$ cat src/rtl/instruction_fetch_if.sv
// Fetch-stage bundle: control from the pipeline, ROM address/data, and the
// fetched instruction presented to decode.
interface instruction_fetch_if #(
    parameter int unsigned ADDR_WIDTH = 10
) ();
    logic                  stall;
    logic                  halt;
    logic                  redirect;
    logic [31:0]           redirect_pc;
    logic [ADDR_WIDTH-1:0] rom_addr;
    logic [31:0]           rom_data;
    logic [31:0]           instr;
    logic [31:0]           instr_pc;
    logic                  instr_valid;
    logic                  misaligned;

    modport master (
        input  stall, halt, redirect, redirect_pc, rom_data,
        output rom_addr, instr, instr_pc, instr_valid, misaligned
    );

    modport slave (
        output stall, halt, redirect, redirect_pc, rom_data,
        input  rom_addr, instr, instr_pc, instr_valid, misaligned
    );
endinterface

$ cat src/rtl/instruction_fetch.sv
// MIPS32 fetch front end: owns the PC and drives a synchronous ROM whose
// data lags its address by one edge, with no bubbles on stall or redirect.
module instruction_fetch #(
    parameter int unsigned ADDR_WIDTH = 10,
    parameter logic [31:0] RESET_PC   = 32'h0000_0000
) (
    input  logic               clk,
    input  logic               rst_n,
    instruction_fetch_if.master bus
);

    logic [31:0] pc_q, pc_d;
    logic [31:0] ipc_q, ipc_d;
    logic        ivalid_q, ivalid_d;
    logic        mis_q, mis_d;
    logic [31:0] target;

    assign target = {bus.redirect_pc[31:2], 2'b00};

    always_comb begin
        pc_d         = pc_q;
        ipc_d        = ipc_q;
        ivalid_d     = ivalid_q;
        mis_d        = 1'b0;
        bus.rom_addr = pc_q[ADDR_WIDTH+1:2];

        if (bus.redirect) begin
            bus.rom_addr = bus.redirect_pc[ADDR_WIDTH+1:2];
            ipc_d        = target;
            pc_d         = target + 32'd4;
            ivalid_d     = 1'b1;
            mis_d        = |bus.redirect_pc[1:0];
        end else if (bus.stall && ivalid_q) begin
            // Re-read the held word so the ROM output stays stable.
            bus.rom_addr = ipc_q[ADDR_WIDTH+1:2];
        end else if (bus.halt) begin
            ivalid_d = 1'b0;
        end else begin
            ipc_d    = pc_q;
            pc_d     = pc_q + 32'd4;
            ivalid_d = 1'b1;
        end
    end

    always_ff @(posedge clk or negedge rst_n) begin
        if (!rst_n) begin
            pc_q     <= RESET_PC;
            ipc_q    <= RESET_PC;
            ivalid_q <= 1'b0;
            mis_q    <= 1'b0;
        end else begin
            pc_q     <= pc_d;
            ipc_q    <= ipc_d;
            ivalid_q <= ivalid_d;
            mis_q    <= mis_d;
        end
    end

    assign bus.instr       = ivalid_q ? bus.rom_data : 32'h0;
    assign bus.instr_pc    = ipc_q;
    assign bus.instr_valid = ivalid_q;
    assign bus.misaligned  = mis_q;

endmodule
$ cat src/flat_wrapper.sv
// flat-port wrapper written by rule: the top's interface ports become plain ports
module instruction_fetch_flat 
#(
    parameter int unsigned ADDR_WIDTH = 10,
    parameter logic [31:0] RESET_PC   = 32'h0000_0000
)
  (clk, rst_n, bus_stall, bus_halt, bus_redirect, bus_redirect_pc, bus_rom_data, bus_rom_addr, bus_instr, bus_instr_pc, bus_instr_valid, bus_misaligned);
  instruction_fetch_if #(.ADDR_WIDTH(ADDR_WIDTH)) bus_i ();
  input  logic clk;
  input  logic rst_n;
  input wire logic [$bits(bus_i.stall)-1:0] bus_stall;
  input wire logic [$bits(bus_i.halt)-1:0] bus_halt;
  input wire logic [$bits(bus_i.redirect)-1:0] bus_redirect;
  input wire logic [$bits(bus_i.redirect_pc)-1:0] bus_redirect_pc;
  input wire logic [$bits(bus_i.rom_data)-1:0] bus_rom_data;
  output wire logic [$bits(bus_i.rom_addr)-1:0] bus_rom_addr;
  output wire logic [$bits(bus_i.instr)-1:0] bus_instr;
  output wire logic [$bits(bus_i.instr_pc)-1:0] bus_instr_pc;
  output wire logic [$bits(bus_i.instr_valid)-1:0] bus_instr_valid;
  output wire logic [$bits(bus_i.misaligned)-1:0] bus_misaligned;
  assign bus_i.stall = bus_stall;
  assign bus_i.halt = bus_halt;
  assign bus_i.redirect = bus_redirect;
  assign bus_i.redirect_pc = bus_redirect_pc;
  assign bus_i.rom_data = bus_rom_data;
  assign bus_rom_addr = bus_i.rom_addr;
  assign bus_instr = bus_i.instr;
  assign bus_instr_pc = bus_i.instr_pc;
  assign bus_instr_valid = bus_i.instr_valid;
  assign bus_misaligned = bus_i.misaligned;
  instruction_fetch #(.ADDR_WIDTH(ADDR_WIDTH), .RESET_PC(RESET_PC)) u_core (.clk(clk), .rst_n(rst_n), .bus(bus_i));
endmodule
$ cat config.mk
export PLATFORM = ihp-sg13g2
export DESIGN_NAME = instruction_fetch_flat
export DESIGN_NICKNAME = d
export VERILOG_FILES = /design/src/rtl/instruction_fetch_if.sv /design/src/rtl/instruction_fetch.sv /design/src/flat_wrapper.sv
export SDC_FILE = /design/constraint.sdc
export NUM_CORES = 1
export LEC_CHECK = 0
export BUFFER_PORTS_ARGS = -buffer_cell sg13g2_buf_2
export CAP_MARGIN = 20
export CORE_MARGIN = 18
export CORE_UTILIZATION = 45
export CTS_CLUSTER_DIAMETER = 30
export DETAILED_ROUTE_END_ITERATION = 8
export PLACE_DENSITY = 0.71
export SLEW_MARGIN = 20
export SYNTH_ARGS = -nofsm -noshare
export SYNTH_HDL_FRONTEND = slang
export SYNTH_SLANG_ARGS = --single-unit
$ cat constraint.sdc
create_clock -name clk -period 4.39 [get_ports clk]
set_input_delay 0.878 -clock clk [delete_from_list [all_inputs] [get_ports clk]]
set_output_delay 0.878 -clock clk [all_outputs]
set_load 0.01 [all_outputs]
==> run_results.csv, run 1 <==
group,metric,value,unit
outcome,status,"finished, violations left",
outcome,violations,"fanout limit",
clock_network,postCtsSetupBuffers,0,
worst_hold_path,holdPathStages,2,
setup_path,ff2ff_path_depth,8,
floorplanning,io_pins,145,
drt,wire_per_inst,26.93,um
floorplanning,nWellTaps,0,
drt,ant_nets,0,
setup_path,crit_chain,"buf_2, buf_1, buf_1, buf_1, inv_1, mux2_1, buf_2",
clock_network,cts_max_level,4,
floorplanning,dieArea,28150,sq um
timing,relSlewSlack,81.35,%
clock_network,clkLatencyLatePin,0.34,ns
pwr,vdd_drop_max,2.060,mV
place,place_congestion,0.4991,
final_layout,multiInputGateArea,4095,sq um
pwr,p_total,1.573,mW
timing,fmax,348.7,MHz
final_layout,area_delta_synth_final,18.55,%
floorplanning,fp.coreArea,16900,sq um
setup_path,max_stage_delay,0.21,ns
place,hpwl,14050,um
synthesis,synth_cell_type_count,31,
final_layout,final_common_cell,"buf_2",
setup_path,worstPathRequired,3.51,ns
final_layout,ff_latch_area,3037,sq um
clock_network,tritoncts,"done",
drt,num_vias,3894,
global_route,antenna_found_initial,0,
worst_hold_path,hp-class,"reg -> reg",
drt,firstDrtPassIters,4,
floorplanning,rows,34,
pwr,powerDensity,169.8,nW/um^2
timing,layout_min_cycle_time,2.868,ns
job,drv_cap,0,
final_layout,antenna_cells,0,
final_layout,drive_above_1_share,25.47,%
clock_network,clk_pin_slew_worst_paths,0.03,ns
timing,clock_skew,0.004311,ns
global_route,globalRoutemetal4Util,0.08100,%
timing,slew_viol_final,0,
floorplanning,fp.dieH,167.8,um
timing,rsz0062_at_grt,"no",
setup_path,cp-start-kind,"input port",
timing,hold_violations,0,
setup_path,endpoint_kind,"primary output",
clock_network,cts-root-buf,"buf_4",
timing,finalCritPeriodShare,65.33,%
global_route,gr-total-overflow,0,
clock_network,ctsLongestPathBuffers,2,
place,io_buffers,142,
worst_hold_path,hold_path_end,"u_core.pc_q[25]",
clock_network,hold_buffers,0,
pwr,p_leak,537.2,nW
synthesis,seq_area_frac_synth,38.87,%
clock_network,cts_sinks,62,
global_route,grt_pass1_wl,27040,um
floorplanning,die_w,167.8,um
setup_path,rr_startpoint,"u_core.pc_q[9]",
final_layout,nFillCells,936,
timing,setup_viol,0,
timing,tightest_slew,0.4676,ns
setup_path,path_common_cell,"buf_1",
synthesis,yosys_register_bits,62,
setup_path,cp.arrival,1.99,ns
worst_hold_path,hold_start,"u_core.pc_q[25]",
drt,viasPerCell,6.047,
setup_path,regToRegSetupSlack,2.48,ns
drt,route.detailed.drc,0,
global_route,grt_max_degree,17,
synthesis,yosys_warnings,1,
final_layout,nets,713,
timing,tns,0,ns
setup_path,slowest_stage,"inv_1",
drt,wl,17340,um
synthesis,synthFlopType,"dfrbpq_1",
global_route,grt_usage,8.345,%
setup_path,path_buf_inv,6,
global_route,use_metal2,22.16,%
global_route,grtUsagemetal3,12.34,%
clock_network,post_cts_resized,0,
setup_path,reg2reg_to,"u_core.pc_q[29]",
setup_path,worstPathMaxFanout,8,
drt,drt_iter0_markers,193,
synthesis,synth_area_per_cell,16.38,sq um
synthesis,netlist_instances,477,
timing,drv_fanout,1,
clock_network,numCtsBuffers,17,
setup_path,critPathKind,"in -> out",
global_route,grt-busiest-layer,"Metal2",
floorplanning,start_util,46.23,%
global_route,grt_pass1_vias,4048,
final_layout,final_cell_mix,"142 x buf_2, 62 x dfrbpq_1, 59 x mux2_1",
synthesis,syn_area,7815,sq um
setup_path,crit_family,"buffers and inverters",
==> cell usage after synthesis, drive strengths merged, types with 4 or more instances <==
master  instances  area share, %
nand3          17            2.0
xor2           25            4.6
nor4           16            2.5
nor2           12            1.1
buf            44            7.7
dfrbpq         62             39
and2           50            5.8
inv            13           0.91
nand2b          6           0.70
nor3           11            1.4
o21ai          35            4.1
nand4          14            2.0
nand2          45            4.2
nand3b          5           0.81
mux2           61             14
a22oi           4           0.56
a21oi          23            2.7
xnor2          23            4.3
==> cell type report <==
class	count	share of cell area, %
Multi-Input combinational cell	357	44.20
Sequential cell	62	32.78
Timing Repair Buffer	191	17.74
Clock buffer	17	4.230
Inverter	13	0.7638
Tie cell	2	0.1567
Clock inverter	2	0.1175
==> layer usage <==
metal | up-vias | share of wire, % | wire length [um]
Metal1 | 2014 | - | -
Metal2 | 1774 | 56 | 9740
Metal3 | 106 | 41 | 7120
Metal4 | 0 | 2.8 | 482
Metal5 | - | 0 | 0
==> through the flow <==
stage,instances,area [sq um],setup slack [ns],utilization [%],hold slack (ns)
2_1_floorplan,478,7822,1.937,-,0.2621
3_3_place_gp,625,8862,1.497,52.43,0.2783
3_5_place_dp,625,8862,1.400,52.43,0.2788
4_1_cts,644,9264,1.516,54.81,0.2879
5_1_grt,644,9264,1.400,54.81,0.2956
6_report,644,9264,1.522,54.81,0.2856
==> registers in the layout, indices dropped and copies added, names as in the netlist <==
name,count
u_core.pc_q,30
u_core.bus.misaligned,1
u_core.bus.instr_pc,30
u_core.bus.instr_valid,1
==> power by group <==
part	internal, mW	switching [mW]
clock network	0.276	0.158
registers	0.831	0.0335
logic	0.140	0.134
total	1.25	0.326
==> worst max-delay path by stage <==
stage	from	endpoint	slack (ns)	cells after the start
floorplan	bus_redirect	bus_rom_addr[3]	1.94	7
global placement	bus_redirect	u_core.pc_q[28]	1.50	13
detailed placement	bus_redirect	u_core.pc_q[28]	1.40	13
global route	bus_redirect	bus_rom_addr[1]	1.40	7
finish	bus_redirect	bus_rom_addr[1]	1.52	7
CTS	bus_redirect	bus_rom_addr[1]	1.52	7
==> cells by family after synthesis <==
group	after synthesis	share of synthesized area, %
simple gates	183	21.50
compound gates	65	7.776
flops	62	38.87
mux	61	14.21
buf+inv	57	8.637
xor+xnor	48	8.916
other cells	1	0.09287
==> worst min-delay path, stage by stage, from the launching register on <==
cell and delay (ns):
dfrbpq_1 0.18, nand2_1 0.04, o21ai_1 0.04
Note: power is estimated with default switching activity, not from simulation.
==> run 2, diff against run 1 <==
- PLACE_DENSITY: 0.71 -> 0.74
- clock period: 4.39 -> 2.38 ns (I/O delays scaled with it)
==> run 2 against run 1 <==
Compared with the run above: the run still ends with fanout limit unresolved; utilization grew 0.53 points; power grew 85%; register-to-register slack lost 1.8 ns; clock-buffer cell count is the same; wire length grew 0.93%.
==> run_results.csv, run 2 (synthesized netlist as in run 1, its figures left out) <==
group,metric,value,unit
outcome,status,"finished, violations left",
outcome,violations,"fanout limit",
drt,metal2Wirelength,9913,um
pwr,p_leak,531.9,nW
drt,viasPerCell,6.043,
setup_path,max_stage_delay,0.23,ns
drt,route.detailed.drc,0,
global_route,grt_pass1_wl,26810,um
clock_network,hold_buffers,0,
clock_network,numCtsBuffers,17,
clock_network,cts-root-buf,"buf_4",
final_layout,drive_above_1_share,25.88,%
pwr,p_total,2.909,mW
floorplanning,die_w,167.8,um
drt,top_layer,"Metal4",
floorplanning,fp.dieH,167.8,um
timing,slew_viol_final,0,
place,io_buffers,142,
clock_network,cts_sinks,62,
drt,wire_per_inst,26.81,um
timing,tightest_slew,0.3253,ns
place,dp.cells,634,
floorplanning,start_util,46.23,%
clock_network,ctsLongestPathBuffers,2,
drt,wl_metal4,515,um
clock_network,cts_max_level,4,
drt,num_vias,3946,
setup_path,worstPathRequired,1.90,ns
timing,hold_violations,0,
final_layout,nFillCells,935,
clock_network,tritoncts,"done",
setup_path,crit_family,"buffers and inverters",
place,hpwl,14140,um
clock_network,post_cts_resized,0,
worst_hold_path,hold_start,"u_core.pc_q[25]",
pwr,powerDensity,311.0,nW/um^2
setup_path,cp.arrival,1.45,ns
setup_path,critPathKind,"in -> out",
worst_hold_path,holdPathStages,2,
global_route,gr-total-overflow,0,
drt,drt_iter0_markers,133,
timing,layout_min_cycle_time,1.922,ns
drt,firstDrtPassIters,4,
final_layout,antenna_cells,0,
timing,clock_skew,0.007043,ns
clock_network,postCtsSetupBuffers,0,
setup_path,rr_startpoint,"u_core.pc_q[9]",
timing,rsz0062_at_grt,"no",
timing,fmax,520.2,MHz
floorplanning,dieArea,28150,sq um
floorplanning,rows,34,
timing,drv_fanout,1,
setup_path,reg2reg_to,"u_core.pc_q[30]",
floorplanning,fp.coreArea,16900,sq um
worst_hold_path,hp-class,"reg -> reg",
final_layout,final_cell_mix,"146 x buf_2, 62 x dfrbpq_1, 59 x mux2_1",
timing,finalCritPeriodShare,80.77,%
global_route,grt_pass1_vias,4000,
timing,tns,0,ns
clock_network,clkLatencyLatePin,0.33,ns
floorplanning,nWellTaps,0,
final_layout,area_delta_synth_final,19.69,%
setup_path,endpoint_kind,"primary output",
pwr,vdd_drop_max,2.281,mV
global_route,antenna_found_initial,0,
setup_path,ff2ff_path_depth,7,
drt,wl_metal3,7075,um
setup_path,slowest_stage,"mux2_1",
timing,hold_ws,0.2907,ns
setup_path,regToRegSetupSlack,0.67,ns
clock_network,clk_pin_slew_worst_paths,0.03,ns
setup_path,cp-start-kind,"input port",
setup_path,path_buf_inv,6,
final_layout,nets,722,
setup_path,worstPathMaxFanout,8,
worst_hold_path,hold_path_end,"u_core.pc_q[25]",
place,place_congestion,0.5201,
global_route,grt_max_degree,17,
setup_path,path_common_cell,"buf_2",
job,drv_cap,0,
final_layout,fin_cells,653,
drt,wl,17500,um
floorplanning,io_pins,145,
timing,setup_viol,0,
drt,ant_nets,0,
timing,relSlewSlack,87.02,%
final_layout,final_common_cell,"buf_2",
setup_path,crit_chain,"buf_2, buf_8, buf_2, buf_1, inv_1, mux2_1, buf_2",
global_route,grt_usage,8.313,%
[run 2: cell types whose count changed in the layout (fill, tap and decap cells not counted)]
cell | previous run | this run
buf_2 | 142 | 146
buf_1 | 49 | 53
buf_8 | 16 | 17
[run 2: layout make-up]
cell class	instances	area (sq um)	area share (%)
Sequential cell	62	3037	32.47
Clock buffer	17	391.9	4.190
Tie cell	2	14.52	0.1552
Inverter	13	70.76	0.7565
Clock inverter	2	10.89	0.1164
Multi-Input combinational cell	357	4095	43.78
Timing Repair Buffer	200	1733	18.53
[run 2: worst max-delay path by stage]
stage / start / to / slack (ns) / cells after the start
final: bus_redirect / bus_rom_addr[1] / 0.46 / 7
after global routing: bus_redirect / bus_rom_addr[1] / 0.38 / 7
after CTS: bus_redirect / bus_rom_addr[1] / 0.45 / 7
after detailed placement: bus_redirect / u_core.pc_q[30] / 0.19 / 10
after global placement: bus_redirect / u_core.pc_q[28] / 0.29 / 11
after floorplan: bus_redirect / bus_rom_addr[3] / 0.73 / 7
[run 2: worst register-to-register path: cells and delay by family, from the launching register on]
family | cells | stage delay (ns)
AO/OA/AOI/OAI | 1 | 0.25
AND/OR/NAND/NOR | 3 | 0.63
buffers and inverters | 1 | 0.22
multiplexers | 1 | 0.10
XOR/XNOR | 1 | 0.17
flip-flops | 1 | 0.22
[run 2: metrics by stage]
stage / area, sq um / util, % / setup WS [ns]
floorplan: 7822 / - / 0.7313
global placement: 8950 / 52.95 / 0.2893
detailed placement: 8950 / 52.95 / 0.1914
CTS: 9353 / 55.33 / 0.4496
global route: 9353 / 55.33 / 0.3778
finish: 9353 / 55.33 / 0.4577
[run 2: report_power, final]
| group | switching [mW] | internal, mW |
|---|---|---|
| sequential | 0.0638 | 1.53 |
| combinational | 0.247 | 0.262 |
| clock | 0.295 | 0.508 |
[run 2: metal layers]
metal / track usage (%) / vias up
Metal1: - / 2032
Metal2: 22.57 / 1812
Metal3: 11.94 / 102
Metal4: 0.06480 / 0
Metal5: 0 / -
==> run 3, diff against run 2 <==
- clock period: 2.38 -> 1.6 ns (I/O delays scaled with it)
==> run 3 against run 2 <==
Compared with the run above: clock power up 49%; cell area is 4.9% higher; cell count increased by 6.3%; die area unchanged; first-iteration DRC count grew 39%; sequential share of layout area fell by 1.5 points; the run still ends with fanout limit unresolved; critical path depth unchanged; sequential power increased by 49%; global-route usage up 0.63 points.
==> run_results.csv, run 3 (synthesized netlist as in run 1, its figures left out) <==
group,metric,value,unit
place,hpwl,15180,um
timing,rsz0062_at_grt,"no",
setup_path,cp-start-kind,"input port",
drt,ant_nets,0,
outcome,status,"finished, violations left",
job,drv_cap,0,
drt,wl,18550,um
setup_path,max_stage_delay,0.17,ns
global_route,grt_pass1_vias,4125,
timing,setup_viol,0,
drt,drt_iter0_markers,185,
clock_network,tritoncts,"done",
final_layout,antenna_cells,0,
timing,tns,0,ns
drt,wire_per_inst,26.73,um
global_route,grt_usage,8.942,%
clock_network,ctsLongestPathBuffers,2,
drt,num_vias,4135,
timing,hold_violations,0,
timing,finalCritPeriodShare,95.04,%
place,place_ws,-0.1452,ns
final_layout,drive_above_1_share,28.24,%
global_route,antenna_found_initial,0,
timing,relSlewSlack,87.44,%
global_route,grt_max_degree,17,
floorplanning,start_util,46.23,%
setup_path,critPathKind,"in -> out",
setup_path,path_buf_inv,6,
setup_path,worstPathMaxFanout,7,
setup_path,worstPathRequired,1.28,ns
clock_network,numCtsBuffers,17,
floorplanning,fp.dieH,167.8,um
pwr,p_leak,508.8,nW
clock_network,hold_buffers,0,
drt,firstDrtPassIters,4,
clock_network,postCtsSetupBuffers,0,
outcome,violations,"fanout limit",
floorplanning,io_pins,145,
pwr,vdd_drop_max,10.04,mV
timing,clock_skew,0.007682,ns
timing,tightest_slew,0.3150,ns
worst_hold_path,hp-class,"in -> reg",
drt,route.detailed.drc,0,
floorplanning,nWellTaps,0,
global_route,gr-total-overflow,0,
global_route,grt_pass1_wl,28760,um
timing,drv_fanout,1,
place,dp.cells,675,
final_layout,fin_cells,694,
floorplanning,fp.coreArea,16900,sq um
pwr,powerDensity,446.8,nW/um^2
final_layout,nets,763,
setup_path,cp.arrival,1.20,ns
place,place_congestion,0.5150,
timing,layout_min_cycle_time,1.521,ns
clock_network,cts-root-buf,"buf_4",
clock_network,cts_sinks,62,
floorplanning,rows,34,
drt,viasPerCell,5.958,
clock_network,cts_max_level,4,
clock_network,clk_pin_slew_worst_paths,0.03,ns
setup_path,slowest_stage,"mux2_1",
timing,fmax,657.6,MHz
timing,hold_ws,0.1757,ns
place,io_buffers,142,
final_layout,final_cell_mix,"160 x buf_2, 68 x buf_1, 62 x dfrbpq_1",
timing,setup_ws,0.07937,ns
final_layout,area_delta_synth_final,25.54,%
floorplanning,die_w,167.8,um
floorplanning,dieArea,28150,sq um
setup_path,path_common_cell,"buf_2",
clock_network,clkLatencyLatePin,0.34,ns
timing,slew_viol_final,0,
final_layout,final_common_cell,"buf_2",
final_layout,fin_util,58.04,%
setup_path,crit_chain,"buf_2, buf_2, buf_8, buf_1, inv_2, mux2_1, buf_2",
setup_path,crit_family,"buffers and inverters",
setup_path,endpoint_kind,"primary output",
==> run 3: cell count changes in the layout (fill, tap and decap cells not counted), sizes merged <==
cell	change
buf	+41
==> run 3: worst paths after layout <==
kind,slack (ns),to,start,cells after the start
hold reg to reg,0.29,u_core.pc_q[25],u_core.pc_q[25],2
hold / removal,0.18,u_core.bus.misaligned,bus_redirect_pc[1],3
max in group asynchronous,0.88,u_core.pc_q[16],rst_n,3
setup / recovery,0.08,bus_rom_addr[1],bus_redirect,7
setup reg to reg,0.18,u_core.pc_q[31],u_core.pc_q[19],7
min in group asynchronous,0.24,u_core.pc_q[11],rst_n,1
==> run 3: what timing repair did <==
| item | in CTS | in global routing |
|---|---|---|
| gates resized for setup | 3 | 3 |
| setup endpoints to repair | 11 | 17 |
| gates cloned | 0 | 0 |
==> run 3: power breakdown <==
group / internal, mW / switching, mW / total, mW
Clock: 0.756 / 0.445 / 1.20
Combinational: 0.422 / 0.384 / 0.806
Sequential: 2.28 / 0.0952 / 2.38
==> run 3: cell type report <==
type / count / area, sq um
clock buffers: 17 / 391.9
clock inverters: 2 / 10.89
fillers: 921 / 7092
inverters: 13 / 72.58
multi-input cells: 357 / 4095
flip-flops and latches: 62 / 3037
tie cells: 2 / 14.52
repair buffers: 241 / 2188
==> run 3: through the flow <==
stage	instance area, sq um	total power [mW]
after global routing	9810	4.562
after CTS	9805	4.412
after floorplan	7822	2.831
final	9810	4.384
after detailed placement	9397	3.198
after global placement	9397	3.170
==> run 3: routing by layer <==
layer   up-vias  wire length [um]  part of all wire, %  global-route usage, %
Metal1     2115                 -                    -                      -
Metal2     1897             10530                   57                  24.80
Metal3      123              7370                   40                  12.42
Metal4        0               644                  3.5                0.09720
Metal5        -                 0                    0                      0
==> run 3: worst reg2reg max path, stage by stage (launching register included) <==
cell and delay (ns):
dfrbpq_1 0.23, nand3_1 0.09, o21ai_1 0.15, buf_1 0.21, nand4_1 0.17, nor4_1 0.21, xor2_1 0.15, mux2_1 0.10
